### config.mk
export PLATFORM = asap7
export DESIGN_NAME = lstm_seq_cell
export DESIGN_NICKNAME = d
export VERILOG_FILES = /design/src/rtl/lstm_pkg.sv /design/src/rtl/lstm_act.sv /design/src/rtl/lstm_seq_cell.sv
export SDC_FILE = /design/constraint.sdc
export NUM_CORES = 2
export LEC_CHECK = 0
export BUFFER_PORTS_ARGS = -buffer_cell BUFx4_ASAP7_75t_R
export CAP_MARGIN = 0
export CORE_MARGIN = 2
export CORE_UTILIZATION = 40
export CORNER = BC
export CTS_CLUSTER_DIAMETER = 5
export CTS_CLUSTER_SIZE = 10
export DETAILED_ROUTE_END_ITERATION = 6
export HOLD_SLACK_MARGIN = 12.0
export PLACE_DENSITY_LB_ADDON = 0.1
export SYNTH_ARGS = -nofsm -noshare
export SYNTH_HDL_FRONTEND = slang
export SYNTH_SLANG_ARGS = --single-unit
### constraint.sdc
# times in ps, capacitances in fF
create_clock -name CLOCK_50 -period 840 [get_ports CLOCK_50]
set_clock_uncertainty 5 [all_clocks]
set_input_delay 168 -clock CLOCK_50 [delete_from_list [all_inputs] [get_ports CLOCK_50]]
set_output_delay 168 -clock CLOCK_50 [all_outputs]
set_load 10 [all_outputs]
### src/rtl/lstm_pkg.sv
// rtl/lstm_pkg.sv - shared state/gate types and fixed-point helpers for the LSTM cell
package lstm_pkg;

    typedef enum logic [2:0] {ST_IDLE, ST_MAC, ST_ACT, ST_UPD, ST_OUT} state_e;
    typedef enum logic [1:0] {GATE_I, GATE_F, GATE_G, GATE_O} gate_e;

    function automatic longint sat_fn(input longint x, input int dw);
        longint hi;
        longint lo;
        hi = (longint'(1) << (dw - 1)) - 1;
        lo = -(longint'(1) << (dw - 1));
        if (x > hi) return hi;
        if (x < lo) return lo;
        return x;
    endfunction

    // x/4 + 0.5 with floor division, clamped to [0, 1.0]
    function automatic longint hsig_fn(input longint x, input int frac);
        longint one;
        longint y;
        one = longint'(1) << frac;
        y   = (x >>> 2) + (one >>> 1);
        if (y < 0) return 0;
        if (y > one) return one;
        return y;
    endfunction

    function automatic longint htanh_fn(input longint x, input int frac);
        longint one;
        one = longint'(1) << frac;
        if (x > one) return one;
        if (x < -one) return -one;
        return x;
    endfunction

endpackage

### src/rtl/lstm_act.sv
// rtl/lstm_act.sv - saturate a wide value to DW and apply the selected gate activation
module lstm_act
    import lstm_pkg::*;
#(
    parameter int DW   = 8,
    parameter int FRAC = 4,
    parameter int AW   = 21
) (
    input  logic signed [AW-1:0] x_i,
    input  gate_e                gate_i,
    output logic signed [DW-1:0] y_sat_o,
    output logic signed [DW-1:0] y_act_o
);

    longint s;

    always_comb begin
        s       = sat_fn(longint'(x_i), DW);
        y_sat_o = DW'(s);
        if (gate_i == GATE_G) y_act_o = DW'(htanh_fn(s, FRAC));
        else                  y_act_o = DW'(hsig_fn(s, FRAC));
    end

endmodule

### src/rtl/lstm_seq_cell.sv
// rtl/lstm_seq_cell.sv - sequential single-MAC LSTM cell; LSTM_SAT_FLAG_EN adds sticky sat_o
module lstm_seq_cell
    import lstm_pkg::*;
#(
    parameter int DW    = 8,
    parameter int FRAC  = 4,
    parameter int X_LEN = 8,
    parameter int H_LEN = 8
) (
    input  logic                                         CLOCK_50,
    input  logic                                         reset_n,
    input  logic                                         in_valid,
    output logic                                         in_ready,
    input  logic                                         seq_start,
    input  logic [X_LEN*DW-1:0]                          xt,
    output logic [$clog2(H_LEN*4*(X_LEN+H_LEN+1))-1:0]   w_addr,
    input  logic [DW-1:0]                                w_data,
    output logic                                         out_valid,
    input  logic                                         out_ready,
    output logic [H_LEN*DW-1:0]                          ht,
    output logic [H_LEN*DW-1:0]                          ct
`ifdef LSTM_SAT_FLAG_EN
    ,
    output logic                                         sat_o
`endif
);

    localparam int K   = X_LEN + H_LEN + 1;
    localparam int NWA = $clog2(H_LEN * 4 * K);
    localparam int AW  = 2 * DW + $clog2(K);
    localparam int UW  = (H_LEN > 1) ? $clog2(H_LEN) : 1;
    localparam int TW  = $clog2(K + 1);
    localparam int XW  = X_LEN * DW;
    localparam int HW  = H_LEN * DW;
    localparam logic signed [DW-1:0] ONE = DW'(1 << FRAC);

    state_e                state_q, state_d;
    gate_e                 gate_q, gate_d;
    logic [UW-1:0]         unit_q, unit_d;
    logic [TW-1:0]         t_q, t_d;
    logic [1:0]            ph_q, ph_d;
    logic signed [AW-1:0]  acc_q, acc_d;
    logic [XW-1:0]         x_q, x_d;
    logic [HW-1:0]         hp_q, hp_d, cp_q, cp_d, hn_q, hn_d, cn_q, cn_d;
    logic [HW-1:0]         ht_q, ht_d, ct_q, ct_d;
    logic signed [DW-1:0]  gi_q, gi_d, gf_q, gf_d, gg_q, gg_d, go_q, go_d;
    logic signed [DW-1:0]  c_cur_q, c_cur_d, tc_q, tc_d;

    int                    idx;
    logic signed [DW-1:0]  op, cp_j, act_sat, act_y;
    logic signed [2*DW-1:0] prod, fc_prod, ig_prod, oh_prod;
    logic signed [AW-1:0]  term, c_sum, h_sum, act_x;
    gate_e                 act_gate;
    logic                  last_unit;

    function automatic logic [HW-1:0] put_elem(input logic [HW-1:0] v, input logic [UW-1:0] j,
                                               input logic [DW-1:0] e);
        int sh;
        sh = int'(j) * DW;
        return (v & ~(HW'({DW{1'b1}}) << sh)) | (HW'(e) << sh);
    endfunction

    // Term t arrives on w_data one cycle after its address, so the operand lags by one
    always_comb begin
        idx = int'(t_q) - 1;
        op  = ONE;
        if (idx >= 0 && idx < X_LEN)
            op = DW'(x_q >> (idx * DW));
        else if (idx >= X_LEN && idx < X_LEN + H_LEN)
            op = DW'(hp_q >> ((idx - X_LEN) * DW));
        prod    = $signed(w_data) * op;
        term    = AW'(prod) >>> FRAC;
        cp_j    = DW'(cp_q >> (int'(unit_q) * DW));
        fc_prod = gf_q * cp_j;
        ig_prod = gi_q * gg_q;
        c_sum   = (AW'(fc_prod) >>> FRAC) + (AW'(ig_prod) >>> FRAC);
        oh_prod = go_q * tc_q;
        h_sum   = AW'(oh_prod) >>> FRAC;
    end

    // UPD reuses the activation block: phase 0 saturates c (and yields tanh(c)), phase 1 saturates h
    always_comb begin
        act_x    = acc_q;
        act_gate = gate_q;
        if (state_q == ST_UPD) begin
            act_gate = GATE_G;
            act_x    = (ph_q == 2'd0) ? c_sum : h_sum;
        end
    end

    lstm_act #(.DW(DW), .FRAC(FRAC), .AW(AW)) u_act (
        .x_i     (act_x),
        .gate_i  (act_gate),
        .y_sat_o (act_sat),
        .y_act_o (act_y)
    );

    assign last_unit = (unit_q == UW'(H_LEN - 1));

    always_comb begin
        state_d = state_q;  gate_d = gate_q;  unit_d = unit_q;  t_d = t_q;  ph_d = ph_q;
        acc_d   = acc_q;    x_d    = x_q;     hp_d   = hp_q;    cp_d = cp_q;
        hn_d    = hn_q;     cn_d   = cn_q;    ht_d   = ht_q;    ct_d = ct_q;
        gi_d    = gi_q;     gf_d   = gf_q;    gg_d   = gg_q;    go_d = go_q;
        c_cur_d = c_cur_q;  tc_d   = tc_q;
        in_ready  = (state_q == ST_IDLE);
        out_valid = (state_q == ST_OUT);
        w_addr    = '0;
        case (state_q)
            ST_IDLE: begin
                if (in_valid) begin
                    x_d    = xt;
                    unit_d = '0;
                    gate_d = GATE_I;
                    t_d    = '0;
                    acc_d  = '0;
                    if (seq_start) begin
                        hp_d = '0;
                        cp_d = '0;
                    end
                    state_d = ST_MAC;
                end
            end
            ST_MAC: begin
                if (t_q < TW'(K))
                    w_addr = NWA'((int'(unit_q) * 4 + int'(gate_q)) * K + int'(t_q));
                if (t_q != '0) acc_d = acc_q + term;
                if (t_q == TW'(K)) state_d = ST_ACT;
                else               t_d = t_q + 1'b1;
            end
            ST_ACT: begin
                t_d   = '0;
                acc_d = '0;
                case (gate_q)
                    GATE_I:  gi_d = act_y;
                    GATE_F:  gf_d = act_y;
                    GATE_G:  gg_d = act_y;
                    default: go_d = act_y;
                endcase
                if (gate_q == GATE_O) begin
                    ph_d    = 2'd0;
                    state_d = ST_UPD;
                end else begin
                    gate_d  = gate_e'(gate_q + 2'd1);
                    state_d = ST_MAC;
                end
            end
            ST_UPD: begin
                case (ph_q)
                    2'd0: begin
                        c_cur_d = act_sat;
                        tc_d    = act_y;
                        ph_d    = 2'd1;
                    end
                    2'd1: begin
                        hn_d   = put_elem(hn_q, unit_q, act_sat);
                        cn_d   = put_elem(cn_q, unit_q, c_cur_q);
                        gate_d = GATE_I;
                        if (last_unit) begin
                            ph_d = 2'd2;
                        end else begin
                            unit_d  = unit_q + 1'b1;
                            state_d = ST_MAC;
                        end
                    end
                    default: begin
                        hp_d    = hn_q;
                        cp_d    = cn_q;
                        ht_d    = hn_q;
                        ct_d    = cn_q;
                        state_d = ST_OUT;
                    end
                endcase
            end
            ST_OUT: begin
                if (out_ready) state_d = ST_IDLE;
            end
            default: state_d = ST_IDLE;
        endcase
    end

    always_ff @(posedge CLOCK_50 or negedge reset_n) begin
        if (!reset_n) begin
            state_q <= ST_IDLE;  gate_q <= GATE_I;  unit_q <= '0;  t_q <= '0;  ph_q <= '0;
            acc_q   <= '0;       x_q    <= '0;      hp_q   <= '0;  cp_q <= '0;
            hn_q    <= '0;       cn_q   <= '0;      ht_q   <= '0;  ct_q <= '0;
            gi_q    <= '0;       gf_q   <= '0;      gg_q   <= '0;  go_q <= '0;
            c_cur_q <= '0;       tc_q   <= '0;
        end else begin
            state_q <= state_d;  gate_q <= gate_d;  unit_q <= unit_d;  t_q <= t_d;  ph_q <= ph_d;
            acc_q   <= acc_d;    x_q    <= x_d;     hp_q   <= hp_d;    cp_q <= cp_d;
            hn_q    <= hn_d;     cn_q   <= cn_d;    ht_q   <= ht_d;    ct_q <= ct_d;
            gi_q    <= gi_d;     gf_q   <= gf_d;    gg_q   <= gg_d;    go_q <= go_d;
            c_cur_q <= c_cur_d;  tc_q   <= tc_d;
        end
    end

    assign ht = ht_q;
    assign ct = ct_q;

`ifdef LSTM_SAT_FLAG_EN
    logic sat_q, sat_d, sat_hit;

    // A saturation happened whenever the activation input differs from its clamped value
    always_comb begin
        sat_hit = ((state_q == ST_ACT) || (state_q == ST_UPD && ph_q != 2'd2))
                  && (act_x != AW'(act_sat));
        sat_d = sat_q;
        if (state_q == ST_IDLE && in_valid) sat_d = 1'b0;
        else if (sat_hit)                   sat_d = 1'b1;
    end

    always_ff @(posedge CLOCK_50 or negedge reset_n) begin
        if (!reset_n) sat_q <= 1'b0;
        else          sat_q <= sat_d;
    end

    assign sat_o = sat_q;
`endif

endmodule

# --- Word-level counts from Yosys, hierarchy flattened ---
# Index checks and enable logic that the tools add are counted.
op_classes:
  n_addsub: 10
  multipliers: 5
  n_lt_le_gt_ge: 11
  n_eq_ne: 26
  n_shift: 6
  mux: 63
  bitwise: 7
  reduce_logical: 27
ops:
  columns: ["cell", "count"]
  rows:
  - ["$mux 64", 7]
  - ["$pmux 64 s2", 2]
  - ["$and 64x64->64", 2]
  - ["$or 64x64->64", 2]
  - ["$shl 8x6->64", 2]
  - ["$shr 64x32->8", 2]
  - ["$mux 21", 4]
  - ["$gt 64x6->1 const B", 1]
  - ["$lt 64x5->1 const B", 1]
  - ["$mul 8x8->16", 4]
  - ["$mux 8", 8]
  - ["$not 64->64", 1]
  - ["$shl 8x6->64 const A", 1]
  - ["$shr 64x6->8", 1]
  - ["$add 62x5->63 const B", 1]
  - ["$gt 63x6->1 const B", 1]
  - ["$lt 63x1->1 const B", 1]
  - ["$pmux 21 s3", 1]
  - ["$add 21x12->21", 1]
  - ["$gt 21x8->1 const B", 1]
  - ["$lt 21x8->1 const B", 1]
  - ["$mux 3", 7]
  - ["$mux 10", 2]
  - ["$mux 5", 4]
  - ["other kinds (45)", 97]
totals:
  reg_bits: 532
  inputBits: 77
  output_inout_bits: 140
  word_cells: 174

# --- Longest topological paths before layout ---
logic_depth:
  depth_word: 19
  depth_mapped: 41

# --- Hierarchy ---
# Synthesis repeated with hierarchy kept, for this count alone.
hier_totals:
  hier_cells: 3692
  area_unflattened_um2: 514.864
modules_own_cells:
  columns: ["module", "instances", "cells_per_inst", "area_each_um2", "seq_area_each_um2"]
  rows:
  - ["lstm_seq_cell", 1, 3641, 510.125, 201.671]
  - ["lstm_act", 1, 51, 4.738, 0.000]

# --- Worst setup path after synthesis ---
# OpenSTA, ideal clock, no wires.
synth_path:
  kind: "register to register"
  start: "register unit_q[1]"
  end: "register gf_q[3]"
  setup_ps: 14.7
  t_arrival_ps: 917.3
  required_ps: 820.3
  slack_ps: -97.0
  stages_incl_launch_ff: 35
  period_less_slack_ps: 937.0
  cell_sequence: "DFFASRHQNx1 -> BUFx6f -> BUFx6f -> BUFx6f -> BUFx2 -> BUFx2 -> AND2x2 -> AO21x1 -> OA21x2 -> AO21x1 -> BUFx2 -> NOR2x1 -> FAx1 -> BUFx2 -> INVx1 -> FAx1 -> INVx1 -> FAx1 -> INVx1 -> FAx1 -> XNOR2x2 -> OR3x1 -> OA211x2 -> OA221x2 -> OA33x2 -> AO21x1 -> XNOR2x2 -> XOR2x2 -> OA211x2 -> AND3x4 -> AND4x1 -> AO211x2 -> OA211x2 -> BUFx3 -> AO22x2"
synth_between:
  elab_chain_len: 18
  elab_cells_between_ends: 35
synth_rtl:
  columns: ["item", "line_no", "source"]
  rows:
  - ["from (decl)", "lstm_seq_cell.sv:39", "logic [UW-1:0] unit_q, unit_d;"]
  - ["from (signal assigned)", "lstm_seq_cell.sv:190", "state_q <= state_d; gate_q <= gate_d; unit_q <= unit_d; t_q <= t_d; ph_q <= ph_d;"]
  - ["$shr 64x6->8 *", "lstm_seq_cell.sv:73", "cp_j = DW'(cp_q >> (int'(unit_q) * DW));"]
  - ["$mul 8x8->16 *", "lstm_seq_cell.sv:74", "fc_prod = gf_q * cp_j;"]
  - ["$add 12x12->13 *", "lstm_seq_cell.sv:76", "c_sum = (AW'(fc_prod) >>> FRAC) + (AW'(ig_prod) >>> FRAC);"]
  - ["$mux 21 *", "lstm_seq_cell.sv:87", "act_x = (ph_q == 2'd0) ? c_sum : h_sum;"]
  - ["$mux 21 *", "lstm_seq_cell.sv:85", "if (state_q == ST_UPD) begin"]
  - ["$gt 21x8->1 or $lt 21x8->1 (tied branches)", "lstm_pkg.sv:12, lstm_pkg.sv:13", null]
  - ["$mux 7 or $mux 1 (tied branches)", "lstm_pkg.sv:12, lstm_pkg.sv:13", null]
  - ["$mux 64 or $mux 1 (tied branches)", "lstm_pkg.sv:13", "if (x < lo) return lo;"]
  - ["$mux 64", "lstm_pkg.sv:14", "return x;"]
  - ["$mux 64 *", "lstm_pkg.sv:13", null]
  - ["$add 62x5->63", "lstm_pkg.sv:22", "y = (x >>> 2) + (one >>> 1);"]
  - ["$gt 63x6->1", "lstm_pkg.sv:24", "if (y > one) return one;"]
  - ["$mux 1 (2 in a row)", "lstm_pkg.sv:24", null]
  - ["$mux 1", "lstm_act.sv:20", "if (gate_i == GATE_G) y_act_o = DW'(htanh_fn(s, FRAC));"]
  - ["$mux 8", "lstm_pkg.sv:25", "return y;"]
  - ["$mux 8", "lstm_pkg.sv:24", null]
  - ["$mux 8 *", "lstm_act.sv:20", null]
  - ["to (signal assigned)", "lstm_seq_cell.sv:193", "gi_q <= gi_d; gf_q <= gf_d; gg_q <= gg_d; go_q <= go_d;"]
  - ["to (decl)", "lstm_seq_cell.sv:46", "logic signed [DW-1:0] gi_q, gi_d, gf_q, gf_d, gg_q, gg_d, go_q, go_d;"]
# Every way passes the cells marked *; elsewhere a longest branch is shown, timed or not. The select of a mux whose other input is x is not followed.
# A chain may end at the register's enable or synchronous reset.

# --- Worst setup path after layout ---
layout_path:
  start: "register t_q[1]"
  end: "register acc_q[19]"
layout_between:
  elab_chain_len: 9
  elab_cells_between_ends: 19
layout_rtl:
  columns: ["item", "line_no", "source"]
  rows:
  - ["from (decl)", "lstm_seq_cell.sv:40", "logic [TW-1:0] t_q, t_d;"]
  - ["from (signal assigned)", "lstm_seq_cell.sv:190", null]
  - ["$sub 5x1->6", "lstm_seq_cell.sv:65", "idx = int'(t_q) - 1;"]
  - ["$sub 6x5->7, or another cell as far along", "lstm_seq_cell.sv:70", "op = DW'(hp_q >> ((idx - X_LEN) * DW));"]
  - ["$shr 64x32->8 or $logic_and 1x1->1 (tied branches)", "lstm_seq_cell.sv:70, lstm_seq_cell.sv:69", null]
  - ["$mux 8", "lstm_seq_cell.sv:69", "else if (idx >= X_LEN && idx < X_LEN + H_LEN)"]
  - ["$mux 8", "lstm_seq_cell.sv:67", "if (idx >= 0 && idx < X_LEN)"]
  - ["$mul 8x8->16", "lstm_seq_cell.sv:71", "prod = $signed(w_data) * op;"]
  - ["$add 21x12->21", "lstm_seq_cell.sv:127", "if (t_q != '0) acc_d = acc_q + term;"]
  - ["$mux 21", "lstm_seq_cell.sv:127", null]
  - ["$pmux 21 s3", "lstm_seq_cell.sv:109", "case (state_q)"]
  - ["to (signal assigned)", "lstm_seq_cell.sv:185", "acc_q <= '0; x_q <= '0; hp_q <= '0; cp_q <= '0;"]
  - ["to (signal assigned)", "lstm_seq_cell.sv:191", "acc_q <= acc_d; x_q <= x_d; hp_q <= hp_d; cp_q <= cp_d;"]
  - ["to (decl)", "lstm_seq_cell.sv:42", "logic signed [AW-1:0] acc_q, acc_d;"]
# Several ways; a longest one is shown, not always the timed one. The select of a mux whose other input is x is not followed.

==> reports/qor.txt <==
fin. max-slew vios - 0
CP max stage delay - 47 ps
deepest clock path buffer count - 3
Final GP Congestion - 0.583
Post-Route WL - 12900 µm
DP Worst Slack - -19.7 ps
leading area contributor after synthesis - DFFASRHQNx1
synthesis-stage register bit count - 522
Netlist cell types - 55
Final Cycle Share - 103%
CTS Sinks - 522
Final Critical Period - 864 ps
Root Buffer - BUFx8
Initial Utilization - 40.4%
fraction of layout cells with a size suffix above 1 - 30.8%
Data required, critical path - 895 ps
FFs w/ async S/R, synth - 100%
critical path class - reg -> reg
initial DRC count - 914
# rows - 132
H-tree depth - 3
Nets - 4856
residual DRC count - 0
Ant. Diodes - 0
Final Setup Violations - 3
Num CTS Buffers - 92
Leak Pwr - 361 nW
Yosys Warn Count - 1
DP HPWL - 9810 µm
CP arrival - 919 ps
CTS hold repair buffers - 0
Post-Syn Instances - 3729
register area - 198 µm²
first-pass GRT wire length - 19200 µm
die area - 0.00159 mm²
Area Growth Syn to Fin - 20.4%
PwrDens - 17900 mW/mm²
Synth top area share - 38.4%
Compound-Gate Fraction of Synth Area - 19.6%
share of power burned in registers - 11.4%
# fillers - 6805
Total GRT Usage - 9.63%
drt wl/cell - 2.59 µm
ys flop type - DFFASRHQNx1
MaxCap Viol Count - 0
area of the multi-input gates - 274 µm²
Die Y - 39.9 µm
Post-DP Area - 573 µm²
Via Count - 36300
status - finished with violations
synthesized cell area - 515 µm²
clk slew on worst S/H paths - 8 ps
Final Hold Viols - 0
Seq/Total Area, Yosys - 38.4%
failing checks - negative setup slack
XOR/XNOR share of the synthesized area - 5.05%
Worst Max-Slew Pin Slew - 268 ps
synth top area cells - DFFASRHQNx1 38%, FAx1 7.7%, NOR2x1 6.0%
post-route cell area - 620 µm²
Clk Latency, worst-skew pair - 87 ps
vias in the first global route - 31800
final hold slack - 30.5 ps
adder-cell share of the synthesized area - 9.42%
global route overflow - 0
RSZ-0062 raised after global routing - true
Int Pwr - 0.00652 W
Via density - 7.27
largest net degree at the start of global routing - 103
syn avg cell area - 0.138 µm²
Slew HR - 16.2%
core area - 0.00128 mm²
first drt pass iteration count - 4
post-route ant nets - 0
Final WS setup - -23.6 ps
wire length on M4 - 1010 µm
top layer used by detailed routing - M5
M2 Routed Length - 5170 µm
CTS tree - built
Startpoint Class - flip-flop
Post-synth top cells - 565 x INVx1, 522 x DFFASRHQNx1, 351 x NOR2x1
Switching Fraction - 41.3%
I/O Buffers - 216
die width - 39.9 µm
switching power total - 0.00458 W
VDD IR max - 0.0237 V
hold crit path type - reg -> reg
critical-path maximum fanout - 8
# IOs - 217
critical path's slowest cell - FAx1
clock power share - 16.5%
most frequent cell after synthesis - INVx1
Tot Pwr - 0.0111 W
Comb pwr share - 72.1%
simple logic cell fraction of the synthesized area - 19.0%
cell mode on critical path - MAJx2
WL M3 - 6420 µm
largest family of logic cells by synthesized area - compound AO/OA/AOI/OAI gates
Critical Path Sink Type - flip-flop
highest clock rate - 1160 MHz
==> final timing paths <==
| check | from | end | slack [ps] | depth (start not counted) |
|---|---|---|---|---|
| worst min-delay path | cn_q[31] | cp_q[31] | 31 | 1 |
| worst min register to register | cn_q[31] | cp_q[31] | 31 | 1 |
| worst max-delay path | t_q[1] | acc_q[19] | -24 | 37 |
| worst max register to register | t_q[1] | acc_q[19] | -24 | 37 |
| max in group asynchronous | reset_n | ht[62] | 565 | 3 |
| min in group asynchronous | reset_n | ct[9] | 82 | 1 |
==> registers in the layout (all words and copies together) (netlist names), 8 cells and up <==
name	flops
hp_q	64
acc_q	21
cp_q	64
x_q	64
ct	64
cn_q	64
ht	64
c_cur_q	8
hn_q	64
==> cell type report <==
type | count | area share, %
Clock buffer | 133 | 5.82
Sequential cell | 522 | 31.9
Multi-Input combinational cell | 2401 | 44.2
Tap cell | 331 | 1.56
Tie cell | 522 | 3.68
Clock inverter | 38 | 1.01
Timing Repair Buffer | 476 | 7.75
Inverter | 570 | 4.04
==> cell families (layout without fill, tap and decap cells) <==
group | Yosys count | after routing
xor+xnor | 162 | 162
fa+ha+maj | 262 | 262
compound gates | 883 | 884
buf+inv | 806 | 1217
simple gates | 1093 | 1093
other cells | 1 | 522
flops | 522 | 522
==> worst max-delay path: cells and delay by family (launching register included) <==
| family | cells | cell delay, ps |
|---|---|---|
| xor gates and xnor gates | 2 | 56 |
| DFF | 1 | 46 |
| and+or+nand+nor | 4 | 81 |
| adders and majority gates | 15 | 368 |
| buffers and inverters | 7 | 117 |
| AOI/OAI and AO/OA | 9 | 158 |
==> placed cells by master, fill, tap and decap left out, types with 86 or more instances in the layout <==
cell type    netlist  final
OAI22x1          136    136
NAND2x1          192    191
AO21x1           339    335
DFFASRHQNx1      522    522
AND2x2           217    213
TIEHIx1            1    522
BUFx3             17    216
OA21x2            88     88
AND3x1           103    102
XNOR2x2          118    118
AOI21x1           86     86
OA211x2          100    101
NOR2x1           351    349
BUFx4              0    216
FAx1             194    194
INVx1            565    564
==> repair_timing <==
item,in CTS,in global routing
resized for setup,10,12
endpoints found under the setup margin,11,89
pin swaps,18,31
cloned,1,3
setup buffers,15,23
==> per-layer routing <==
metal | GRT usage, % | vias to the layer above
M1 | - | 12900
M3 | 19.3 | 1729
M6 | 0 | 0
M5 | 1.87 | 0
M4 | 2.21 | 300
M2 | 23.6 | 21300
M7 | 0 | -
==> metrics by stage <==
stage                     setup TNS [ps]  instances  util [%]
final                              -45.4       4993      48.6
after CTS                          -36.0       4966      48.4
after global routing                -144       4993      48.6
after floorplan                    -1775       4250         -
after global placement             -27.5       4779      44.9
after detailed placement           -38.7       4779      44.9
==> power by group through the flow <==
stage | clock network (W) | registers [W] | logic (W)
after floorplan | 0 | 0.00115 | 0.00658
after global placement | 0 | 0.00128 | 0.00783
after detailed placement | 0 | 0.00128 | 0.00785
after CTS | 0.00184 | 0.00127 | 0.00798
after global routing | 0.00189 | 0.00129 | 0.00835
final | 0.00183 | 0.00127 | 0.00800
(Power assumes the default switching activity.)
